`src/rtl/mips_pkg.sv`:
```
// Shared definitions for the multicycle MIPS main controller: state
// encoding, instruction field constants, ALU operation classes and ALU
// control codes.
package mips_pkg;

    // Controller states; RESET must stay at encoding zero.
    typedef enum logic [3:0] {
        S_RESET    = 4'd0,
        S_FETCH    = 4'd1,
        S_DECODE   = 4'd2,
        S_MEMADR   = 4'd3,
        S_MEMREAD  = 4'd4,
        S_MEMWB    = 4'd5,
        S_MEMWRITE = 4'd6,
        S_EXECUTE  = 4'd7,
        S_ALUWB    = 4'd8,
        S_BRANCH   = 4'd9,
        S_ADDIEXEC = 4'd10,
        S_ADDIWB   = 4'd11,
        S_JUMP     = 4'd12
    } state_t;

    // Opcode field values (instr[31:26]).
    localparam logic [5:0] OP_RTYPE = 6'b000000;
    localparam logic [5:0] OP_LW    = 6'b100011;
    localparam logic [5:0] OP_SW    = 6'b101011;
    localparam logic [5:0] OP_BEQ   = 6'b000100;
    localparam logic [5:0] OP_ADDI  = 6'b001000;
    localparam logic [5:0] OP_J     = 6'b000010;

    // R-type funct field values (instr[5:0]).
    localparam logic [5:0] FUNCT_ADD = 6'b100000;
    localparam logic [5:0] FUNCT_SUB = 6'b100010;
    localparam logic [5:0] FUNCT_AND = 6'b100100;
    localparam logic [5:0] FUNCT_OR  = 6'b100101;
    localparam logic [5:0] FUNCT_SLT = 6'b101010;

    // ALU operation class handed from the FSM to the ALU decoder.
    typedef logic [1:0] alu_op_t;
    localparam alu_op_t ALU_OP_ADD   = 2'b00;
    localparam alu_op_t ALU_OP_SUB   = 2'b01;
    localparam alu_op_t ALU_OP_FUNCT = 2'b10;

    // ALU control codes.
    localparam logic [2:0] ALU_CTL_AND = 3'b000;
    localparam logic [2:0] ALU_CTL_OR  = 3'b001;
    localparam logic [2:0] ALU_CTL_ADD = 3'b010;
    localparam logic [2:0] ALU_CTL_SUB = 3'b110;
    localparam logic [2:0] ALU_CTL_SLT = 3'b111;

    // True for every opcode the controller knows how to execute.
    function automatic logic is_supported_op(input logic [5:0] op);
        logic ok;
        case (op)
            OP_RTYPE, OP_LW, OP_SW, OP_BEQ, OP_ADDI, OP_J: ok = 1'b1;
            default:                                       ok = 1'b0;
        endcase
        return ok;
    endfunction

endpackage

```
`src/rtl/alu_decoder.sv`:
```
// Combinational ALU control decoder: maps the FSM's ALU operation class
// and, for R-type instructions, the funct field to an ALU control code.
module alu_decoder
    import mips_pkg::*;
#(
    parameter int FUNCT_WIDTH = 6
) (
    input  logic [1:0]             alu_op,
    input  logic [FUNCT_WIDTH-1:0] funct,
    output logic [2:0]             alu_control
);

    // Decode operation class first, then funct for the R-type class.
    always_comb begin
        alu_control = ALU_CTL_AND;
        case (alu_op)
            ALU_OP_ADD: alu_control = ALU_CTL_ADD;
            ALU_OP_SUB: alu_control = ALU_CTL_SUB;
            default: begin
                // alu_op 1x: R-type, operation chosen by funct
                case (funct)
                    FUNCT_ADD: alu_control = ALU_CTL_ADD;
                    FUNCT_SUB: alu_control = ALU_CTL_SUB;
                    FUNCT_AND: alu_control = ALU_CTL_AND;
                    FUNCT_OR:  alu_control = ALU_CTL_OR;
                    FUNCT_SLT: alu_control = ALU_CTL_SLT;
                    default:   alu_control = ALU_CTL_AND;
                endcase
            end
        endcase
    end

endmodule

```
`src/rtl/main_controller.sv`:
```
// Multicycle MIPS main controller: Moore FSM sequencing fetch, decode and
// the per-class execute/writeback steps, plus the PC enable combining the
// unconditional PC write with a taken branch.
module main_controller
    import mips_pkg::*;
#(
    parameter int OPCODE_WIDTH = 6,
    parameter int FUNCT_WIDTH  = 6
) (
    input  logic                    clk,
    input  logic                    rst,
    input  logic [OPCODE_WIDTH-1:0] opcode,
    input  logic [FUNCT_WIDTH-1:0]  funct,
    input  logic                    zero,
    output logic                    pc_en,
    output logic                    iord,
    output logic                    mem_write,
    output logic                    ir_write,
    output logic                    reg_dst,
    output logic                    mem_to_reg,
    output logic                    reg_write,
    output logic                    alu_src_a,
    output logic [1:0]              alu_src_b,
    output logic [1:0]              pc_src,
    output logic [2:0]              alu_control,
    output logic                    illegal_op,
    output logic [3:0]              state
);

    state_t  state_q;
    state_t  state_d;
    logic    pc_write_s;
    logic    branch_s;
    alu_op_t alu_op_s;
    logic [2:0] alu_ctl_s;

    // State register with synchronous reset that wins from any state.
    always_ff @(posedge clk) begin
        if (rst) begin
            state_q <= S_RESET;
        end else begin
            state_q <= state_d;
        end
    end

    // Next-state logic; opcode only matters in DECODE and MEMADR.
    always_comb begin
        state_d = S_RESET;
        case (state_q)
            S_RESET: state_d = S_FETCH;
            S_FETCH: state_d = S_DECODE;
            S_DECODE: begin
                case (opcode)
                    OP_LW, OP_SW: state_d = S_MEMADR;
                    OP_RTYPE:     state_d = S_EXECUTE;
                    OP_BEQ:       state_d = S_BRANCH;
                    OP_ADDI:      state_d = S_ADDIEXEC;
                    OP_J:         state_d = S_JUMP;
                    default:      state_d = S_FETCH;
                endcase
            end
            S_MEMADR: begin
                // A non-memory opcode here means a corrupted instruction: abandon it.
                if (opcode == OP_LW) begin
                    state_d = S_MEMREAD;
                end else if (opcode == OP_SW) begin
                    state_d = S_MEMWRITE;
                end else begin
                    state_d = S_FETCH;
                end
            end
            S_MEMREAD:  state_d = S_MEMWB;
            S_EXECUTE:  state_d = S_ALUWB;
            S_ADDIEXEC: state_d = S_ADDIWB;
            S_MEMWB, S_MEMWRITE, S_ALUWB, S_ADDIWB, S_BRANCH, S_JUMP: state_d = S_FETCH;
            default:    state_d = S_RESET;
        endcase
    end

    // Moore output decode; every control defaults to inactive.
    always_comb begin
        iord       = 1'b0;
        mem_write  = 1'b0;
        ir_write   = 1'b0;
        reg_dst    = 1'b0;
        mem_to_reg = 1'b0;
        reg_write  = 1'b0;
        alu_src_a  = 1'b0;
        alu_src_b  = 2'b00;
        pc_src     = 2'b00;
        pc_write_s = 1'b0;
        branch_s   = 1'b0;
        alu_op_s   = ALU_OP_ADD;
        illegal_op = 1'b0;
        case (state_q)
            S_FETCH: begin
                ir_write   = 1'b1;
                pc_write_s = 1'b1;
                alu_src_b  = 2'b01;
            end
            S_DECODE: begin
                alu_src_b  = 2'b11;
                illegal_op = ~is_supported_op(opcode);
            end
            S_MEMADR, S_ADDIEXEC: begin
                alu_src_a = 1'b1;
                alu_src_b = 2'b10;
            end
            S_MEMREAD: begin
                iord = 1'b1;
            end
            S_MEMWB: begin
                mem_to_reg = 1'b1;
                reg_write  = 1'b1;
            end
            S_MEMWRITE: begin
                iord      = 1'b1;
                mem_write = 1'b1;
            end
            S_EXECUTE: begin
                alu_src_a = 1'b1;
                alu_op_s  = ALU_OP_FUNCT;
            end
            S_ALUWB: begin
                reg_dst   = 1'b1;
                reg_write = 1'b1;
            end
            S_ADDIWB: begin
                reg_write = 1'b1;
            end
            S_BRANCH: begin
                alu_src_a = 1'b1;
                alu_op_s  = ALU_OP_SUB;
                pc_src    = 2'b01;
                branch_s  = 1'b1;
            end
            S_JUMP: begin
                pc_src     = 2'b10;
                pc_write_s = 1'b1;
            end
            default: begin
                alu_op_s = ALU_OP_ADD;
            end
        endcase
    end

    alu_decoder #(
        .FUNCT_WIDTH (FUNCT_WIDTH)
    ) u_alu_decoder (
        .alu_op      (alu_op_s),
        .funct       (funct),
        .alu_control (alu_ctl_s)
    );

    // ALU control is forced to zero in RESET so every output reads idle there.
    always_comb begin
        if (state_q == S_RESET) begin
            alu_control = 3'b000;
        end else begin
            alu_control = alu_ctl_s;
        end
    end

    // PC enable follows zero combinationally so a taken branch loads this cycle.
    always_comb begin
        pc_en = pc_write_s | (branch_s & zero);
    end

    assign state = state_q;

endmodule

```
`config.mk`:
```
export PLATFORM = ihp-sg13g2
export DESIGN_NAME = main_controller
export DESIGN_NICKNAME = d
export VERILOG_FILES = /design/src/rtl/mips_pkg.sv /design/src/rtl/alu_decoder.sv /design/src/rtl/main_controller.sv
export SDC_FILE = /design/constraint.sdc
export NUM_CORES = 1
export LEC_CHECK = 0
export ABC_AREA = 1
export ABC_CLOCK_PERIOD_IN_PS = 900
export BUFFER_PORTS_ARGS = -buffer_cell sg13g2_buf_2
export CAP_MARGIN = 20
export CORE_AREA = 20 20 83 86
export DETAILED_ROUTE_END_ITERATION = 12
export DIE_AREA = 0 0 103 106
export PLACE_DENSITY = 0.5
export SYNTH_ARGS = -nofsm -noshare
export SYNTH_HDL_FRONTEND = slang
export SYNTH_HIERARCHICAL = 1
export SYNTH_SLANG_ARGS = --single-unit
```
`constraint.sdc`:
```
create_clock -name clk -period 0.9 [get_ports clk]
set_input_delay 0.045 -clock clk [delete_from_list [all_inputs] [get_ports clk]]
set_output_delay 0.045 -clock clk [all_outputs]
set_load 0.02 [all_outputs]
```
Word-level counts from Yosys, hierarchy flattened. Cells that the tools add are included.

Output and inout bits: 20. Bits of input ports: 15. Register bits after elaboration: 4. Logic and storage cells: 59.

Equality and inequality tests: 22. Mux-type cells: 22. Bitwise operators: 3. Reductions and logical operators: 11.

Operator list (count): $eq 6x6->1 const B (6); $pmux 4 s7 (1); $eq 4x4->1 const B (5); $pmux 4 s5 (1); $eq 4x3->1 const B (4); $mux 1 (12); $pmux 3 s4 (1); $mux 3 (3); $eq 4x2->1 const B (2); $pmux 2 s2 (2); $reduce_or 2->1 (4); $reduce_or 7->1 (1); $eq 6x2->1 const B (1); $eq 6x3->1 const B (1); $eq 6x4->1 const B (1); $logic_not 6->1 (1); $pmux 2 s3 (1); $pmux 3 s2 (1); $reduce_or 6->1 (1); $eq 4x1->1 const B (1); $logic_not 4->1 (1); $reduce_or 4->1 (1); $reduce_or 3->1 (1); $eq 2x1->1 const B (1); 4 further kinds (4).

Depth between registers and ports, before layout. Gate-level depths: netlist of run 1.

Word-level depth: 6. Gate-level depth with buffers: 8. Depth with buffers taken out: 8.

Hierarchy. The synthesis of run 1 kept the hierarchy.

Modules (own cells, without submodules): main_controller (area an instance 870.9 sq um, cells an instance 87, times used 1, seq. area each 196.0 sq um); alu_decoder (area an instance 139.7 sq um, cells an instance 16, times used 1, seq. area each 0.0 sq um).

Least setup slack after synthesis of run 1. OpenSTA, ideal clock, no wires.

Path kind: register to output. From: register state_q[3], in the netlist state[3]. To: output alu_control[2]. Arrival: 0.879 ns. Cell stages (with the launch flop): 9. Required time: 0.855 ns. Path buffers: 0. Slack: -0.024 ns. Path through: dfrbpq_1 > inv_1 > nor2_1 > inv_2 > nor2_1 > nor2_1 > a21oi_1 > inv_1 > a21oi_1.

Cells in the longest elaborated chain, start to end: 5. Elaborated cells on any way between the ends: 8. Classes of those cells: eq/ne: 3; mux: 3; reduce/logical: 2.

Ends and longest elaborated chain: start, declared (line main_controller.sv:30) `state_t state_q;`; start signal, assigned (line main_controller.sv:42) `state_q <= state_d;`; $eq 4x4->1 or $eq 4x3->1 (tied branches) (line main_controller.sv:95) `case (state_q)`; $pmux 2 s2 (*) (line main_controller.sv:95); net alu_op_s[0] (line main_controller.sv:34) `alu_op_t alu_op_s;`; $eq 2x1->1 or $logic_not 2->1 (tied branches) (line alu_decoder.sv:16) `case (alu_op)`; $pmux 3 s2 (*) (line alu_decoder.sv:16); net alu_ctl_s[2] (line main_controller.sv:35) `logic [2:0] alu_ctl_s;`; $mux 3 (*) (line main_controller.sv:157) `if (state_q == S_RESET) begin`; end, declared (line main_controller.sv:25) `output logic [2:0] alu_control,`.

Mark *: on every way through the listed nets, which the timed path passes. The rest lies on a longest branch.

Final worst setup path of run 1. Same ends and word-level chain as after synthesis.

==> results of run 1 <==
[cells by family after synthesis]
group                  count (synthesis)
buffers and inverters                 21
and+or+nand+nor                       63
AOI/OAI and AO/OA                     14
DFF                                    4
other                                  1
[timing repair]
| item | 4_1_cts | 5_1_grt |
|---|---|---|
| endpoints found under the setup margin | 9 | 15 |
| hold buffers | 0 | 0 |
| cloned | 0 | 0 |
| pin swaps | 5 | 14 |
| resized for setup | 23 | 16 |
| setup buffers | 7 | 8 |
[layer usage]
metal	vias up	routed length (microns)	track usage
Metal1	449	-	-
Metal2	334	1720	0.106
Metal3	8	1350	0.0619
Metal4	0	24	0
Metal5	-	0	0
[power groups by stage]
| stage | sequential, uW | clock [uW] | combinational [uW] |
|---|---|---|---|
| after floorplan | 268 | 0 | 102 |
| after global placement | 262 | 0 | 204 |
| after detailed placement | 261 | 0 | 204 |
| after CTS | 265 | 107 | 219 |
| after global routing | 265 | 117 | 271 |
| final | 265 | 104 | 244 |
[layout by cell type, fill, tap and decap left out, drive strengths merged]
cell type  Yosys  layout
and3           1       1
o21ai          2       2
nor3           2       2
a22oi          1       1
nand2b         2       2
nand3         11      11
inv           20      20
nand3b         2       2
nor2          27      27
tiehi          1       4
buf            1      61
nand4          1       1
a21oi         11      11
nand2         13      13
dfrbpq         4       4
nor2b          4       4
[metrics by stage]
stage               power [uW]  TNS [ns]  setup slack, ns
finish                     612   -0.0115          -0.0115
global route               654    -0.592          -0.0789
CTS                        591   -0.0400          -0.0218
detailed placement         466  -0.00103         -0.00103
global placement           465   -0.0149         -0.00756
floorplan                  370         0           0.0101
[worst min-delay path by stage]
stage / endpoint / slack [ns] / depth (start not counted)
2_1_floorplan: state[2] / 0.18 / 3
3_5_place_dp: state[2] / 0.30 / 4
6_report: state[0] / 0.16 / 4
4_1_cts: state[0] / 0.17 / 4
5_1_grt: state[0] / 0.19 / 4
3_3_place_gp: state[2] / 0.30 / 4
[cell type report]
cell class,count,share of cell area
Inverter,20,0.0809
Clock buffer,3,0.0158
Sequential cell,4,0.118
Multi-Input combinational cell,77,0.446
Tie cell,4,0.0168
Timing Repair Buffer,58,0.322
[worst min-delay path, delay by kind of cell]
| family | cells | cell delay (ns) |
|---|---|---|
| buffers and inverters | 2 | 0.08 |
| AO/OA/AOI/OAI | 2 | 0.14 |
==> reports/results.ini, run 1 <==
[power]
netSwitchingFraction=0.299
peakVddDrop_uv=4170
pwr-share-comb=0.399
p_seq_frac=0.432
intPower_uw=429
p_clk_frac=0.169
switchingPower_uw=183
leakagePower_uw=0.137
cellPowerDensity_nw_per_um2=355

[drt]
wire_per_inst_microns=18.6
vias_per_cell=4.77
ant_nets=0
routed_wl_mm=3.09
dr.pass1.iters=4
drcViolationCount=0
drt_iter0_drc=32
vias=791

[status]
status=finished, violations left
violations=setup timing

[clock_network]
cts_buffer_depth=2
cts_sinks=4
numCtsBuffers=3
clockRootBuffer=buf_2
clk_latency_ns=0.13
cts_tree=done
cts-htree-levels=1
clkTransAtPathRegs_ns=0.03

[worst_setup_path]
arrival_ns=0.87
cp_common_cell=a21oi_2
worstReg2RegStart=state[0]
path_depth=8
start_kind=flip-flop
end_kind=output pin
crit_chain=inv_4 -> nand2_2 -> nor2_2 -> buf_1 -> a21oi_2 -> inv_2 -> a21oi_2 -> buf_8
cp_top_family=buffers and inverters
slowest_stage=dfrbpq_2
cp_num_buf_inv=4
max_stage_delay_ns=0.20
path_class=reg -> out
r2r_end=state[1]
critPathMaxFanout=5
startpoint=state[3]
reg2regPathDepth=8
r2r_setup_slack_ns=0.07
cp.required_ns=0.85
endpoint=alu_control[2]

[logic_synthesis]
synth_seq_cells=4
syn_avg_cell_area_sq_um=9.81
synth_cell_types=21
synthTopCellsByArea=dfrbpq_1 (19%), nor2_1 (14%), nand3_1 (9.9%), nand2_1 (9.3%), a21oi_1 (9.0%)
synth_area_sq_um=1010
synthesis.instances=103
synth_top_area_share=0.194
seq_area_frac_synth=0.194
synthSimpleGateAreaFrac=0.539
synth_warnings=4
synth_largest_area_cell=dfrbpq_1
synthTopCellsByCount=nor2_1 (20), inv_1 (15), nand2_1 (13)
synth_xor_area_frac=0
synth_comb_area_leader=simple AND/OR/NAND/NOR gates
synth_mux_area_frac=0
yosysMostFrequentCell=nor2_1
synthFlopType=dfrbpq_1
synth-compound-area-share=0.133

[global_route]
overflow=0
grt_max_degree=6
antenna_found_initial=0
grt_pass1_wl_mm=4.97
grt_use_total=0.0404
grt_pass1_vias=840

[sta]
fin_crit_sh=1.01
fin_skew_ns=0.00143
setup_violations=1
drv_fanout=0
max_slew.worst_pin.slew_ns=0.208
fin_crit_ns=0.911
slew-limit-headroom=0.917
whs_ns=0.162
max_freq_mhz=1100
rsz0062_at_grt=true
hold_violations=0
setup_ws_ns=-0.0115
maxSlewViolCount=0

[cells_and_area]
drive_gt1_frac=0.512
final_area_sq_um=1730
final_core_util=0.458
regArea_sq_um=203
nFillCells=257
n_antenna_cell=0
largest_reg_flops=4
fin_nets=183
multi_input_area_sq_um=771
fin_cells=166
area_delta_synth_final_pct=70.9

[floorplan]
num_rows=16
die_x_microns=103
start_util=0.268
dieArea_sq_um=10900
tap_cells=0
io_pins=35
die_y_microns=106
coreArea_sq_um=3770

[placement]
port_buffers=34
gp_congestion=0.503
dp_hpwl_mm=2.58
dp_cells=150
dpl-instance-area_sq_um=1420

[flow_run]
drv_cap=0

[min_path]
min_from=rst
hold_path.class=in -> reg

Power figures use the tool's default switching activity.
==> run 2, diff against run 1 <==
Settings changed: PLACE_DENSITY 0.5 to unset, PLACE_DENSITY_LB_ADDON set to 0.12.
==> run 2 against run 1 <==
The run still ends with setup timing unresolved. Utilization increased by 0.38 points. Combinational power about the same. Clock skew about the same. Cell count increased by 6.0%. Global-route usage about the same. Largest cell class unchanged. Clock-buffer cell count unchanged. Worst hold slack got worse by 0.017 ns. First-iteration DRC count increased by 34%. Die area unchanged. Critical path depth decreased by 1. Total power decreased by 0.83%. Highest routed layer unchanged. Flip-flop and latch count unchanged.
==> reports/results.ini, run 2 (synthesis gave the netlist of run 1 again) <==
[status]
status=finished, violations left
violations=setup timing

[sta]
hold_violations=0  ; unchanged
fin_crit_sh=1.04  ; +0.0223
drv_fanout=0  ; unchanged
whs_ns=0.145  ; -0.0172 ns
max_slew.worst_pin.slew_ns=0.158  ; -0.0508 ns
setup_ws_ns=-0.0315  ; -0.0201 ns
slew-limit-headroom=0.937  ; +0.0202
maxSlewViolCount=0  ; unchanged
max_freq_mhz=1070  ; -2.2%
setup_violations=6  ; +5
rsz0062_at_grt=true
fin_crit_ns=0.932  ; +0.0201 ns
fin_skew_ns=0.00115  ; -0.000274 ns

[worst_setup_path]
endpoint=alu_control[1]
end_kind=output pin
critPathMaxFanout=5  ; unchanged
path_class=reg -> out
r2r_setup_slack_ns=0  ; -0.07 ns
worstReg2RegStart=state[3]
r2r_end=state[2]
reg2regPathDepth=8  ; unchanged
cp.required_ns=0.85  ; about the same
arrival_ns=0.89  ; +0.02 ns
start_kind=flip-flop
startpoint=state[2]

[flow_run]
drv_cap=0  ; unchanged

[clock_network]
cts_tree=done
numCtsBuffers=3  ; unchanged
cts-htree-levels=1  ; unchanged
clockRootBuffer=buf_2
hold_buffers=0  ; unchanged
clk_latency_ns=0.13  ; about the same
clkTransAtPathRegs_ns=0.03  ; about the same
cts_buffer_depth=2  ; unchanged
cts_sinks=4  ; unchanged

[floorplan]
dieArea_sq_um=10900  ; unchanged
start_util=0.268  ; unchanged
die_x_microns=103  ; unchanged
coreArea_sq_um=3770  ; unchanged
tap_cells=0  ; unchanged
io_pins=35  ; unchanged
num_rows=16  ; unchanged
die_y_microns=106  ; unchanged

[cells_and_area]
nFillCells=263  ; +2.3%
drive_gt1_frac=0.477  ; -0.0348
final_core_util=0.462  ; +0.00385
largest_reg_flops=4  ; unchanged
n_antenna_cell=0  ; unchanged
fin_nets=193  ; +5.5%
fin_cells=176  ; +6.0%
area_delta_synth_final_pct=72.4
final_common_cell=buf_2
final_area_sq_um=1740  ; +0.84%
mostFrequentLayoutCells=buf_2 (40), buf_1 (29), nor2_1 (14)

[power]
leakagePower_uw=0.133  ; -2.7%
peakVddDrop_uv=2530  ; -39%
fin_total_pwr_uw=607  ; -0.83%
cellPowerDensity_nw_per_um2=349  ; -1.7%

[drt]
vias_per_cell=4.98  ; +4.5%
ant_nets=0  ; unchanged
wire_per_inst_microns=18.3  ; -1.8%
drcViolationCount=0  ; unchanged
dr.pass1.iters=4  ; unchanged
routed_wl_mm=3.22  ; +4.1%
drt_iter0_drc=43  ; +34%
vias=876  ; +11%

[placement]
dpl-instance-area_sq_um=1430  ; +0.51%
dp_hpwl_mm=2.59  ; +0.17%
gp_congestion=0.543  ; +8.0%
dp_cells=151  ; +0.67%
port_buffers=34  ; unchanged

[min_path]
hold_path.class=in -> reg

[global_route]
grt_max_degree=6  ; unchanged
overflow=0  ; unchanged
grt_pass1_vias=868  ; +3.3%
antenna_found_initial=0  ; unchanged
grt_pass1_wl_mm=4.95  ; -0.30%
grt_use_total=0.0399  ; -0.000482

==> run 2: changes by cell type in the layout (fill, tap and decap cells not counted), moves of 2 or more <==
| cell | before | now |
|---|---|---|
| a21oi_1 | 3 | 5 |
| a21oi_2 | 8 | 6 |
| buf_1 | 23 | 29 |
| buf_2 | 33 | 40 |
| buf_8 | 5 | 2 |
| inv_1 | 7 | 9 |
| nand2_1 | 10 | 8 |
| nand2_2 | 3 | 5 |
| nor2_1 | 11 | 14 |
| nor2_2 | 16 | 13 |
==> run 2: worst min-delay path by stage <==
stage          depth (start not counted)        to  startpoint  slack (ns)
2_1_floorplan                          3  state[2]   opcode[0]        0.18
3_3_place_gp                           4  state[2]   opcode[0]        0.29
3_5_place_dp                           4  state[2]   opcode[0]        0.29
4_1_cts                                4  state[2]   opcode[0]        0.14
5_1_grt                                4  state[2]   opcode[0]        0.17
6_report                               4  state[2]   opcode[0]        0.14
==> run 2: timing repair <==
action                     4_1_cts  5_1_grt
setup buffers                   21        2
setup endpoints to repair       10       14
gates resized for setup         24        8
pin swaps                        9        8
==> run 2: critical path: stages (launching register included) <==
cell      delay, ns
dfrbpq_2       0.22
nand2_2        0.07
nor2_2         0.11
buf_1          0.10
nand3_1        0.08
inv_1          0.04
a21oi_1        0.03
buf_2          0.11
==> run 2: through the flow <==
| step | setup WS [ns] | setup TNS (ns) |
|---|---|---|
| floorplan | 0.0101 | 0 |
| global placement | 0.00722 | 0 |
| detailed placement | 0.0109 | 0 |
| CTS | -0.0176 | -0.0571 |
| global route | -0.0965 | -0.868 |
| finish | -0.0315 | -0.0701 |
==> run 2: layout make-up <==
class / instances / area (sq um) / share of cell area
multi-input combinational: 77 / 757 / 0.434
timing repair buffer: 68 / 593 / 0.341
sequential: 4 / 203 / 0.117
inverter: 20 / 132 / 0.0760
tie: 4 / 29.0 / 0.0167
clock buffer: 3 / 27.2 / 0.0156
==> run 2: routing by layer <==
layer	vias up	share of wire	global-route usage	routed length (microns)
Metal1	467	-	-	-
Metal2	391	0.54	0.105	1730
Metal3	18	0.44	0.0612	1430
Metal4	0	0.017	0	55
Metal5	-	0	0	0
==> run 2: power by group <==
group          total, uW  switching, uW  internal, uW
clock network        101           36.4          64.8
logic                241            136           105
registers            265           8.26           256
total                607            181           427
==> run 3, diff against run 2 <==
Settings changed: CORE_AREA 20 20 83 86 to unset, CORE_MARGIN set to 20, CORE_UTILIZATION set to 25, DIE_AREA 0 0 103 106 to unset, PLACE_DENSITY_LB_ADDON 0.12 to 0.3.
==> run 3 against run 2 <==
The run still ends with setup timing unresolved. Cell area fell by 1.1%. Largest power group unchanged. Wire length shrank 1.9%. First-iteration DRC count up 14%. Clock power about the same. Global-route usage fell by 0.072 points. Sequential share of layout area increased by 0.14 points. Via count is 11% lower. Highest routed layer unchanged. Fmax increased by 1.4%. Flip-flop and latch count unchanged. Combinational power up 4%.
==> reports/results.ini, run 3 (synthesis gave the netlist of run 1 again) <==
[drt]
ant_nets=0  ; unchanged
wl_metal3_mm=1.19  ; -17%
routed_wl_mm=3.16  ; -1.9%
wirelength_metal2_mm=1.94  ; +12%
vias_per_cell=4.62  ; -7.2%
routed-wl-metal4_microns=18  ; -67%
drt_iter0_drc=49  ; +14%
dr.pass1.iters=4  ; unchanged
wire_per_inst_microns=18.8  ; +2.7%
drcViolationCount=0  ; unchanged
vias=776  ; -11%

[sta]
fin_crit_ns=0.919  ; -0.0126 ns
hold_violations=0  ; unchanged
slew-limit-headroom=0.929  ; -0.00827
maxSlewViolCount=0  ; unchanged
whs_ns=0.152  ; +0.00738 ns
fin_crit_sh=1.02  ; -0.0140
fin_skew_ns=0.00201  ; +0.000861 ns
rsz0062_at_grt=true
setup_ws_ns=-0.0189  ; +0.0126 ns
max_slew.worst_pin.slew_ns=0.178  ; +0.0207 ns
setup_violations=2  ; -4
drv_fanout=0  ; unchanged
max_freq_mhz=1090  ; +1.4%

[power]
netSwitchingFraction=0.305  ; +0.00729
p_clk_frac=0.167  ; about the same
peakVddDrop_uv=3370  ; +33%
switchingPower_uw=189  ; +4.4%
pwr-share-comb=0.405  ; +0.008
intPower_uw=430  ; +0.89%
cellPowerDensity_nw_per_um2=360  ; +3.1%
p_seq_frac=0.428  ; -0.008
leakagePower_uw=0.135  ; +1.6%

[cells_and_area]
n_antenna_cell=0  ; unchanged
mostFrequentLayoutCells=buf_2 (39), buf_1 (21), nor2_2 (16)
fin_nets=185  ; -4.1%
regArea_sq_um=203  ; unchanged
area_delta_synth_final_pct=70.4
multi_input_area_sq_um=778  ; +2.9%
largest_reg_flops=4  ; unchanged
nFillCells=281  ; +6.8%
final_area_sq_um=1720  ; -1.1%
drive_gt1_frac=0.524  ; +0.0465
final_common_cell=buf_2

[worst_setup_path]
end_kind=output pin
start_kind=flip-flop
arrival_ns=0.87  ; -0.02 ns
critPathMaxFanout=5  ; unchanged
cp.required_ns=0.85  ; about the same
path_class=reg -> out

[placement]
dpl-instance-area_sq_um=1400  ; -2.0%
port_buffers=34  ; unchanged
gp_congestion=0.509  ; -6.3%
pre_cts_ws_ns=0.0169  ; +0.00598 ns
dp_hpwl_mm=2.53  ; -2.1%

[floorplan]
tap_cells=0  ; unchanged
io_pins=35  ; unchanged
dieArea_sq_um=10700  ; -1.7%
die_x_microns=104  ; +0.56%
num_rows=16  ; unchanged
coreArea_sq_um=3830  ; +1.5%
start_util=0.264  ; -0.00406
die_y_microns=104  ; -2.3%

[clock_network]
cts-htree-levels=1  ; unchanged
clkTransAtPathRegs_ns=0.03  ; about the same
clk_latency_ns=0.13  ; about the same
cts_buffer_depth=2  ; unchanged
hold_buffers=0  ; unchanged
numCtsBuffers=3  ; unchanged
cts_tree=done
cts_sinks=4  ; unchanged
clockRootBuffer=buf_2

[status]
status=finished, violations left
violations=setup timing

[flow_run]
drv_cap=0  ; unchanged

[global_route]
grt_max_degree=6  ; unchanged
antenna_found_initial=0  ; unchanged
grt_use_total=0.0392  ; -0.000724
grt_pass1_vias=774  ; -11%
overflow=0  ; unchanged
grt_pass1_wl_mm=4.73  ; -4.5%

[min_path]
hold_path.class=in -> reg

## run 3: cell types whose count changed in the layout (fill, tap and decap cells not counted), sizes merged
cell	previous run	this run
buf	71	63
## run 3: path summary, 6_finish.rpt
kind	start	end	slack (ns)	cells past startpoint
setup / recovery	state[1]	alu_control[2]	-0.02	9
hold / removal	opcode[0]	state[2]	0.15	4
setup reg to reg	state[3]	state[1]	0.03	10
hold reg to reg	state[1]	state[2]	0.45	3
## run 3: repair_timing
action,in CTS,in global routing
endpoints found under the setup margin,8,13
resized for setup,21,18
pin swaps,5,13
setup buffers,13,6
## run 3: layout make-up
| class | instances | area share |
|---|---|---|
| repair buffers | 60 | 0.319 |
| clock buffers | 3 | 0.0158 |
| multi-input cells | 77 | 0.452 |
| tie cells | 4 | 0.0169 |
| inverters | 20 | 0.0780 |
| flip-flops and latches | 4 | 0.118 |
## run 3: stage by stage
stage,utilization,instances,TNS (ns),power [uW]
2_1_floorplan,-,106,0,370
3_3_place_gp,0.365,147,0,457
3_5_place_dp,0.365,147,0,460
4_1_cts,0.417,163,-0.0252,591
5_1_grt,0.449,168,-0.491,658
6_report,0.449,168,-0.0289,619
## run 3: per-layer routing
metal / vias to the layer above / share of wire / global-route usage
Metal3: 6 / 0.38 / 0.0527
Metal2: 317 / 0.62 / 0.112
Metal5: - / 0 / 0
Metal1: 453 / - / -
Metal4: 0 / 0.0057 / 0
## run 3: power by group through the flow
stage | logic [uW] | clock network, uW | registers [uW]
after floorplan | 102 | 0 | 268
after global placement | 195 | 0 | 262
after detailed placement | 198 | 0 | 262
after CTS | 221 | 106 | 264
after global routing | 274 | 118 | 266
final | 251 | 104 | 265
## run 3: worst max-delay path: stages, from the launching register on
cell      delay (ns)
dfrbpq_2        0.20
buf_1           0.08
nor2b_2         0.05
inv_2           0.04
nor2_2          0.05
nor2_1          0.04
a21oi_1         0.07
inv_1           0.05
a21oi_2         0.07
buf_8           0.09
